--- config.mk ---
export PLATFORM = asap7
export DESIGN_NAME = rv32i_alu_regfile
export DESIGN_NICKNAME = d
export VERILOG_FILES = /design/src/rtl/rv32i_pkg.sv /design/src/rtl/rv32i_alu.sv /design/src/rtl/rv32i_alu_regfile.sv
export SDC_FILE = /design/constraint.sdc
export NUM_CORES = 2
export LEC_CHECK = 0
export ABC_AREA = 1
export BUFFER_PORTS_ARGS = -buffer_cell BUFx2_ASAP7_75t_R
export CORE_MARGIN = 2
export CORE_UTILIZATION = 40
export CORNER = TC
export DETAILED_ROUTE_END_ITERATION = 16
export SYNTH_ARGS = -nofsm -noshare
export SYNTH_HDL_FRONTEND = slang
export SYNTH_SLANG_ARGS = --single-unit
export TNS_END_PERCENT = 20
--- constraint.sdc ---
# times in ps, capacitances in fF
create_clock -name clk -period 8260 [get_ports clk]
set_input_delay 826 -clock clk [delete_from_list [all_inputs] [get_ports clk]]
set_output_delay 826 -clock clk [all_outputs]
set_load 10 [all_outputs]
--- src/rtl/rv32i_pkg.sv ---
// Shared definitions for the RV32I execute datapath: widths, ALU funct3 codes, write-back selects.
package rv32i_pkg;

  localparam int unsigned XLEN   = 32;
  localparam int unsigned NREGS  = 32;
  localparam int unsigned REG_AW = $clog2(NREGS);

  typedef enum logic [2:0] {
    ALU_ADD  = 3'b000,
    ALU_SLL  = 3'b001,
    ALU_SLT  = 3'b010,
    ALU_SLTU = 3'b011,
    ALU_XOR  = 3'b100,
    ALU_SR   = 3'b101,
    ALU_OR   = 3'b110,
    ALU_AND  = 3'b111
  } alu_funct_e;

  typedef enum logic [1:0] {
    WB_ALU  = 2'b00,
    WB_IMM  = 2'b01,
    WB_LINK = 2'b10,
    WB_ZERO = 2'b11
  } wb_sel_e;

endpackage

--- src/rtl/rv32i_alu.sv ---
// Combinational RV32I integer ALU selected by funct3, with funct7[5] alternate-op select.
module rv32i_alu
  import rv32i_pkg::*;
#(
  parameter int unsigned XLEN = rv32i_pkg::XLEN
) (
  input  logic [XLEN-1:0] a,
  input  logic [XLEN-1:0] b,
  input  logic [2:0]      op,
  input  logic            alt,
  input  logic            is_imm,
  output logic [XLEN-1:0] out
);

  localparam int unsigned SHW = $clog2(XLEN);

  logic [SHW-1:0] shamt;
  logic           lt_s;
  logic           lt_u;

  assign shamt = b[SHW-1:0];
  assign lt_s  = $signed(a) < $signed(b);
  assign lt_u  = a < b;

  always_comb begin
    out = '0;
    case (alu_funct_e'(op))
      // OP-IMM reuses funct7 bits as immediate, so alt must not select SUB there
      ALU_ADD:  out = (alt && !is_imm) ? a - b : a + b;
      ALU_SLL:  out = a << shamt;
      ALU_SLT:  out = {{(XLEN-1){1'b0}}, lt_s};
      ALU_SLTU: out = {{(XLEN-1){1'b0}}, lt_u};
      ALU_XOR:  out = a ^ b;
      ALU_SR:   out = alt ? XLEN'($signed(a) >>> shamt) : a >> shamt;
      ALU_OR:   out = a | b;
      ALU_AND:  out = a & b;
      default:  out = '0;
    endcase
  end

endmodule

--- src/rtl/rv32i_alu_regfile.sv ---
// RV32I execute datapath: register file with combinational reads, ALU, operand-B and write-back muxes.
module rv32i_alu_regfile #(
  parameter int unsigned XLEN  = rv32i_pkg::XLEN,
  parameter int unsigned NREGS = rv32i_pkg::NREGS
) (
  input  logic                     clk,
  input  logic                     reset,
  input  logic [$clog2(NREGS)-1:0] rs1_addr,
  input  logic [$clog2(NREGS)-1:0] rs2_addr,
  input  logic [$clog2(NREGS)-1:0] rd_addr,
  input  logic                     write_en,
  input  logic [XLEN-1:0]          imm,
  input  logic                     b_sel,
  input  logic [2:0]               alu_op,
  input  logic [6:0]               funct7,
  input  logic                     is_imm,
  input  logic [XLEN-1:0]          link_addr,
  input  logic [1:0]               wb_sel,
  output logic [XLEN-1:0]          rs1_data,
  output logic [XLEN-1:0]          rs2_data,
  output logic [XLEN-1:0]          alu_result,
  output logic [XLEN-1:0]          wb_data
);

  import rv32i_pkg::*;

  logic [XLEN-1:0] regs [1:NREGS-1];
  logic [XLEN-1:0] alu_b;
  logic            unused_funct7;

  assign unused_funct7 = ^{funct7[6], funct7[4:0]};

  // x0 has no storage; its reads are forced to zero
  assign rs1_data = (rs1_addr == '0) ? '0 : regs[rs1_addr];
  assign rs2_data = (rs2_addr == '0) ? '0 : regs[rs2_addr];
  assign alu_b    = b_sel ? imm : rs2_data;

  rv32i_alu #(.XLEN(XLEN)) u_alu (
    .a      (rs1_data),
    .b      (alu_b),
    .op     (alu_op),
    .alt    (funct7[5]),
    .is_imm (is_imm),
    .out    (alu_result)
  );

  always_comb begin
    wb_data = '0;
    case (wb_sel_e'(wb_sel))
      WB_ALU:  wb_data = alu_result;
      WB_IMM:  wb_data = imm;
      WB_LINK: wb_data = link_addr;
      WB_ZERO: wb_data = '0;
      default: wb_data = '0;
    endcase
  end

  always_ff @(posedge clk or posedge reset) begin
    if (reset) begin
      for (int unsigned i = 1; i < NREGS; i++) regs[i] <= '0;
    end else if (write_en && rd_addr != '0) begin
      regs[rd_addr] <= wb_data;
    end
  end

endmodule

* Yosys cells after proc, flatten, opt, wreduce, memory -nomap -nowiden
Index checks and enable logic that the tools add are counted.
Storage, ports and cells: flip-flop bits (word level) 992, bits of input ports 96, output and inout bits 128, logic and storage cells 83
Operators by class: add/subtract/negate cells 2, order comparisons 6, equality and inequality tests 10, shift operators 3, mux-type cells 16, bitwise operators 6, reductions and logical operators 9
Operator list (number):
- $bwmux 992 | 1
- $bmux 32 s5 | 2
- $mux 32 | 10
- $pmux 32 s8 | 1
- $demux 32 s5 | 1
- $pmux 32 s4 | 1
- $lt 32x32->1 | 2
- $add 32x32->32 | 1
- $and 32x32->32 | 1
- $or 32x32->32 | 1
- $shl 32x5->32 | 1
- $shr 32x5->32 | 1
- $sshr 32x5->32 | 1
- $sub 32x32->32 | 1
- $xor 32x32->32 | 1
- $ge 6x6->1 const B | 3
- $not 5->6 | 3
- $eq 3x3->1 const B | 4
- $logic_not 5->1 | 2
- $eq 3x2->1 const B | 2
- $lt 6x1->1 const B | 1
- $reduce_bool 5->1 | 1
- $eq 2x2->1 const B | 2
- $eq 3x1->1 const B | 1
- other kinds (5) | 7

* Depth between registers and ports, before layout
depth in word-level cells 11, gate-level depth with buffers 27

* By module
A second synthesis with hierarchy kept.
Unflattened totals: cell total of the unflattened synthesis 9372, area, all modules 1177.495 µm²
Modules (own cells, without submodules):
- rv32i_alu_regfile | instances 1, cells each 7567, area an instance 1002.127 µm², seq. area each 376.047 µm²
- rv32i_alu | instances 1, cells each 1805, area an instance 175.368 µm², seq. area each 0.000 µm²

* Worst setup path after synthesis
OpenSTA, ideal clock, no wires.
path type input port to output port, start point input port rs2_addr[0], end point output port wb_data[29], arrival time 1460.6 ps, path slack 5973.4 ps, stages on the path 23, path buffers 5, path through BUFx6f -> BUFx12f -> BUFx6f -> BUFx3 -> AOI21x1 -> OAI21x1 -> AOI21x1 -> OAI21x1 -> NAND2x1 -> AOI21x1 -> XOR2x2 -> NOR2x1 -> NAND2x1 -> NOR2x1 -> NAND2x1 -> AOI21x1 -> OAI21x1 -> NAND2x1 -> AND2x2 -> OAI21x1 -> AOI21x1 -> BUFx6f -> INVx1
On the way: word-level cells in the longest chain between the ends 10, elaborated cells between the ends (all ways) 19, classes of those cells 2 x add/sub; 3 x shift; 9 x mux; 4 x bitwise; 1 x reduce/logical
Ends and longest elaborated chain:
- start: declaration | line rv32i_alu_regfile.sv:9 | input logic [$clog2(NREGS)-1:0] rs2_addr,
- $not 5->6 (not written as such) | line rv32i_alu_regfile.sv:35 | assign rs2_data = (rs2_addr == '0) ? '0 : regs[rs2_addr];
- $bmux 32 s5 | line rv32i_alu_regfile.sv:35
- $mux 32 (not written as such) (2 in a row) | line rv32i_alu_regfile.sv:35
- $mux 32 * | line rv32i_alu_regfile.sv:35
- named net rs2_data[24] | line rv32i_alu_regfile.sv:20 | output logic [XLEN-1:0] rs2_data,
- $mux 32 * | line rv32i_alu_regfile.sv:36 | assign alu_b = b_sel ? imm : rs2_data;
- $add 32x32->32 or $sub 32x32->32 (tied branches) | line rv32i_alu.sv:29 | ALU_ADD: out = (alt && !is_imm) ? a - b : a + b;
- $mux 32 * | line rv32i_alu.sv:29
- $pmux 32 s8 * | line rv32i_alu.sv:27 | case (alu_funct_e'(op))
- named net alu_result[29] | line rv32i_alu_regfile.sv:21 | output logic [XLEN-1:0] alu_result,
- $pmux 32 s4 * | line rv32i_alu_regfile.sv:49 | case (wb_sel_e'(wb_sel))
- end: declaration | line rv32i_alu_regfile.sv:22 | output logic [XLEN-1:0] wb_data
The timed path passes the listed nets; every way through them passes the cells marked *. The select of a mux whose other input is x is not followed.

* Final worst setup path
start point input port rs2_addr[0], end point output port wb_data[8]
On the way: word-level cells in the longest chain between the ends 10, elaborated cells between the ends (all ways) 19, classes of those cells 2 x add/sub; 3 x shift; 9 x mux; 4 x bitwise; 1 x reduce/logical
Ends and longest elaborated chain (line):
- $not 5->6 (not written as such) | rv32i_alu_regfile.sv:35
- $bmux 32 s5 | rv32i_alu_regfile.sv:35
- $mux 32 (not written as such) (2 in a row) | rv32i_alu_regfile.sv:35
- $mux 32 * | rv32i_alu_regfile.sv:35
- $mux 32 * | rv32i_alu_regfile.sv:36
- $add 32x32->32 (tied with other cells) | rv32i_alu.sv:29
- $mux 32 (on tied branches) | rv32i_alu.sv:29, rv32i_alu.sv:34
- $pmux 32 s8 * | rv32i_alu.sv:27
- $pmux 32 s4 * | rv32i_alu_regfile.sv:49
Every way passes the cells marked *; elsewhere a longest branch is shown, timed or not. The select of a mux whose other input is x is not followed.

==> flow_results.xml <==
<?xml version="1.0" encoding="UTF-8"?>
<metrics>
  <group name="outcome">
    <metric name="run_status" unit="">finished with violations</metric>
    <metric name="failing_checks" unit="">max-slew violations</metric>
  </group>
  <group name="setup_path">
    <metric name="r2r-end" unit="">regs[887]$_DFFE_PP0P_</metric>
    <metric name="worst_setup_path_endpoint" unit="">wb_data[8]</metric>
    <metric name="timing.critical_path.required" unit="ps">7434</metric>
    <metric name="critPathKind" unit="">input pin to primary output</metric>
    <metric name="critPathArrivalTime" unit="ps">2123</metric>
    <metric name="worstSetupStartpointType" unit="">input pin</metric>
    <metric name="crit_path_max_fanout" unit="">100</metric>
    <metric name="r2r.worst_path.cells" unit="">18</metric>
    <metric name="r2r_slack" unit="ps">7357</metric>
    <metric name="end_kind" unit="">primary output</metric>
    <metric name="worstSetupStartpoint" unit="">rs2_addr[0]</metric>
    <metric name="regToRegStartpoint" unit="">regs[420]$_DFFE_PP0P_</metric>
  </group>
  <group name="cts">
    <metric name="cts_setup_buffers" unit="">0</metric>
    <metric name="clockRootBuffer" unit="">BUFx16f</metric>
    <metric name="worst_skew_pair.late_latency" unit="ps">106</metric>
    <metric name="cts-htree-levels" unit="">2</metric>
    <metric name="total_cts_buffers" unit="">57</metric>
    <metric name="post_cts_resize_count" unit="">0</metric>
    <metric name="cts_tree" unit="">built</metric>
    <metric name="clockBufferDepth" unit="">3</metric>
    <metric name="cts.sinks" unit="">992</metric>
    <metric name="clkTransAtPathRegs" unit="ps">16</metric>
    <metric name="hold_buffers" unit="">0</metric>
  </group>
  <group name="routing">
    <metric name="ant_nets" unit="">0</metric>
    <metric name="routed-via-count" unit="">106443</metric>
    <metric name="detail_route.wl_per_cell" unit="um">3.691</metric>
    <metric name="avgViaCountPerCell" unit="">8.581</metric>
    <metric name="drt_first_iter_violations" unit="">1703</metric>
    <metric name="drt_drc_violations_left" unit="">0</metric>
    <metric name="detail_route.wirelength" unit="mm">45.79</metric>
    <metric name="first_pass_iters" unit="">5</metric>
  </group>
  <group name="timing">
    <metric name="setup_violations" unit="">0</metric>
    <metric name="worst_slew_pin_slew" unit="ps">338.9</metric>
    <metric name="setup-tns-final" unit="ps">0</metric>
    <metric name="max_clock_freq" unit="MHz">339.1</metric>
    <metric name="finalClockSkew" unit="ps">13.79</metric>
    <metric name="final-hold-violation-count" unit="">0</metric>
    <metric name="grt_setup_unrepaired" unit="">no</metric>
    <metric name="final.period_utilization" unit="">0.3570</metric>
    <metric name="slew-limit-headroom" unit="">-0.05896</metric>
    <metric name="finalWorstPathRequiredPeriod" unit="ps">2949</metric>
    <metric name="finalMaxSlewViolations" unit="">22</metric>
  </group>
  <group name="layout">
    <metric name="nets" unit="">11815</metric>
    <metric name="seqCellArea" unit="um^2">376.0</metric>
    <metric name="commonest_non_fill_non_tap_cell_in_the_layout" unit="">AOI21x1</metric>
    <metric name="largestRegisters" unit="">regs: 992 flops</metric>
    <metric name="area_of_combinational_cells_with_multiple_inputs" unit="um^2">821.9</metric>
    <metric name="layoutNonFillerInstCount" unit="">12404</metric>
    <metric name="n_fill_cell" unit="">16678</metric>
    <metric name="regMostFlops" unit="">regs</metric>
    <metric name="area_growth" unit="%">4.517</metric>
    <metric name="drive_gt1_frac" unit="">0.1389</metric>
    <metric name="inserted_diodes" unit="">0</metric>
    <metric name="flip_flop_count_of_the_largest_register_after_layout" unit="">992</metric>
    <metric name="layout_common_cells" unit="">2,129 x AOI21x1, 1,792 x NOR2x1, 1,329 x OAI21x1</metric>
  </group>
  <group name="floorplan">
    <metric name="row_count" unit="">213</metric>
    <metric name="die_height" unit="um">61.72</metric>
    <metric name="design.core.area" unit="mm^2">0.003314</metric>
    <metric name="dieArea" unit="mm^2">0.003809</metric>
    <metric name="initial_core_util" unit="">0.4021</metric>
    <metric name="num_io_pins" unit="">224</metric>
    <metric name="die_w" unit="um">61.72</metric>
  </group>
  <group name="pwr">
    <metric name="power.density_cell_area" unit="mW/mm^2">449.8</metric>
    <metric name="power.total" unit="mW">0.6265</metric>
    <metric name="p_leak" unit="nW">898.9</metric>
    <metric name="vdd_ir_drop_max" unit="mV">0.2125</metric>
  </group>
  <group name="global_routing">
    <metric name="grt_pass1_wl" unit="mm">63.16</metric>
    <metric name="grt_util_m2" unit="">0.3064</metric>
    <metric name="global_route.overflow_total" unit="">0</metric>
    <metric name="busiest_layer" unit="">M2</metric>
    <metric name="vias_in_the_first_global_route" unit="">90093</metric>
    <metric name="gr-usage-m3" unit="">0.2904</metric>
    <metric name="grt_util_all_layers" unit="">0.1394</metric>
    <metric name="grt.m4_usage" unit="">0.05418</metric>
    <metric name="grt_start_max_net_pins" unit="">101</metric>
  </group>
  <group name="synthesis">
    <metric name="synthesis.area" unit="mm^2">0.001333</metric>
    <metric name="sequential_element_share_of_the_synthesized_area" unit="">0.2822</metric>
    <metric name="synthesis.instances" unit="">11068</metric>
    <metric name="synthesis.yosys.warnings" unit="">1</metric>
    <metric name="syn-mean-instance-area" unit="um^2">0.1204</metric>
    <metric name="yosysUniqueCellTypes" unit="">40</metric>
    <metric name="postSynthRegisterBits" unit="">992</metric>
  </group>
  <group name="place">
    <metric name="placedCellCount" unit="">12299</metric>
    <metric name="finalWeightedCongestion" unit="">0.6598</metric>
    <metric name="detailed_place_hpwl" unit="mm">30.72</metric>
    <metric name="place.port_buffers" unit="">217</metric>
  </group>
  <group name="job">
    <metric name="maxCapViolCount" unit="">0</metric>
  </group>
  <group name="worst_hold_path">
    <metric name="path_class_of_the_lowest_slack_min_delay_path" unit="">flip-flop to flip-flop</metric>
  </group>
</metrics>
worst max-delay path: stages:
cell	delay, ps
BUFx8	20
BUFx24	28
BUFx10	79
BUFx3	102
NOR2x1	35
OAI21x1	22
AOI21x1	18
OAI21x1	21
AOI21x1	20
OAI21x1	41
NAND2x1	14
BUFx3	44
NOR2x1	106
INVx1	138
OR3x1	57
OA211x2	43
NOR2x1	15
OAI21x1	19
AOI21x1	18
BUFx3	42
INVx1	62
BUFx2	55
per-stage QoR:
step                        util  hold slack [ps]  setup slack, ps  cell area [um^2]
after global routing      0.4203            76.10             5319              1393
after global placement    0.4105            72.91             5383              1360
after CTS                 0.4200            73.13             5420              1392
after floorplan                -            70.81             4647              1376
after detailed placement  0.4107            73.13             5425              1361
final                     0.4203            73.85             5311              1393
per-layer routing:
metal | vias to the layer above | routed length, um
M1 | 35855 | -
M2 | 61564 | 14830
M3 | 8365 | 22630
M4 | 629 | 6964
M5 | 22 | 1315
M6 | 8 | 27
M7 | - | 24
worst min path at each step:
stage	from	slack, ps	cells past startpoint	end
floorplan	regs[123]$_DFFE_PP0P_	71	3	regs[123]$_DFFE_PP0P_
global placement	regs[125]$_DFFE_PP0P_	73	3	regs[125]$_DFFE_PP0P_
detailed placement	regs[125]$_DFFE_PP0P_	73	3	regs[125]$_DFFE_PP0P_
CTS	regs[383]$_DFFE_PP0P_	73	3	regs[383]$_DFFE_PP0P_
global route	regs[279]$_DFFE_PP0P_	76	2	regs[279]$_DFFE_PP0P_
finish	regs[125]$_DFFE_PP0P_	74	3	regs[125]$_DFFE_PP0P_
Yosys cell counts:
cell         count  share of area
AO22x1          23         0.0023
NOR2x2          17         0.0019
INVx5            2        0.00015
BUFx4f          45         0.0039
OAI21x1       1329           0.12
OA221x2          1        0.00018
AO21x1         270          0.018
MAJx2           28         0.0028
BUFx6f          69         0.0075
TIEHIx1          1       0.000033
NAND2x1        958          0.063
AND4x1           1       0.000077
OR3x1           12        0.00079
AOI211x1       117          0.015
NAND2x2         28         0.0031
BUFx5           38         0.0033
AOI22x1         29         0.0032
XOR2x2          29         0.0035
AO221x1         17         0.0019
AOI221x1         5        0.00077
INVx3            2        0.00011
NOR3x1          30         0.0036
INVx1         1290          0.042
INVx2           34         0.0015
BUFx2          434          0.024
NAND3x1         82         0.0099
DFFASRHQNx1    992           0.28
OAI22x1          2        0.00022
BUFx12f          2        0.00039
BUFx4           27         0.0021
NOR2x1        1792           0.12
AND3x1          71         0.0047
BUFx3          242          0.016
OA31x2           1        0.00016
AND2x2         737          0.048
OA22x2           1        0.00011
AOI21x1       2129           0.19
OR2x2           68         0.0045
OA211x2          4        0.00035
OA21x2         109         0.0083
logic make-up (layout without fill, tap and decap cells):
group           count (synthesis)  count (layout)  synth area share
fa+ha+maj                      28              28          0.002757
flops                         992             992            0.2822
other cells                     1             992        0.00003282
buf+inv                      2185            1889            0.1010
compound gates               4037            4037            0.3532
simple gates                 3796            3796            0.2573
xor+xnor                       29              29          0.003490
cell type report:
cell class                      count  area share
Timing Repair Buffer              458     0.03017
Tap cell                          641     0.01342
Clock inverter                     23    0.001769
Sequential cell                   992      0.2700
Clock buffer                       80     0.02053
Multi-Input combinational cell   7890      0.5901
Tie cell                          992     0.03115
Inverter                         1328     0.04284
power breakdown:
part / internal (mW) / switching [mW] / total, mW
clock network: 0.0785 / 0.0558 / 0.134
logic: 0.100 / 0.185 / 0.286
registers: 0.177 / 0.0295 / 0.206
No activity file was read; power rests on OpenSTA's default activity.
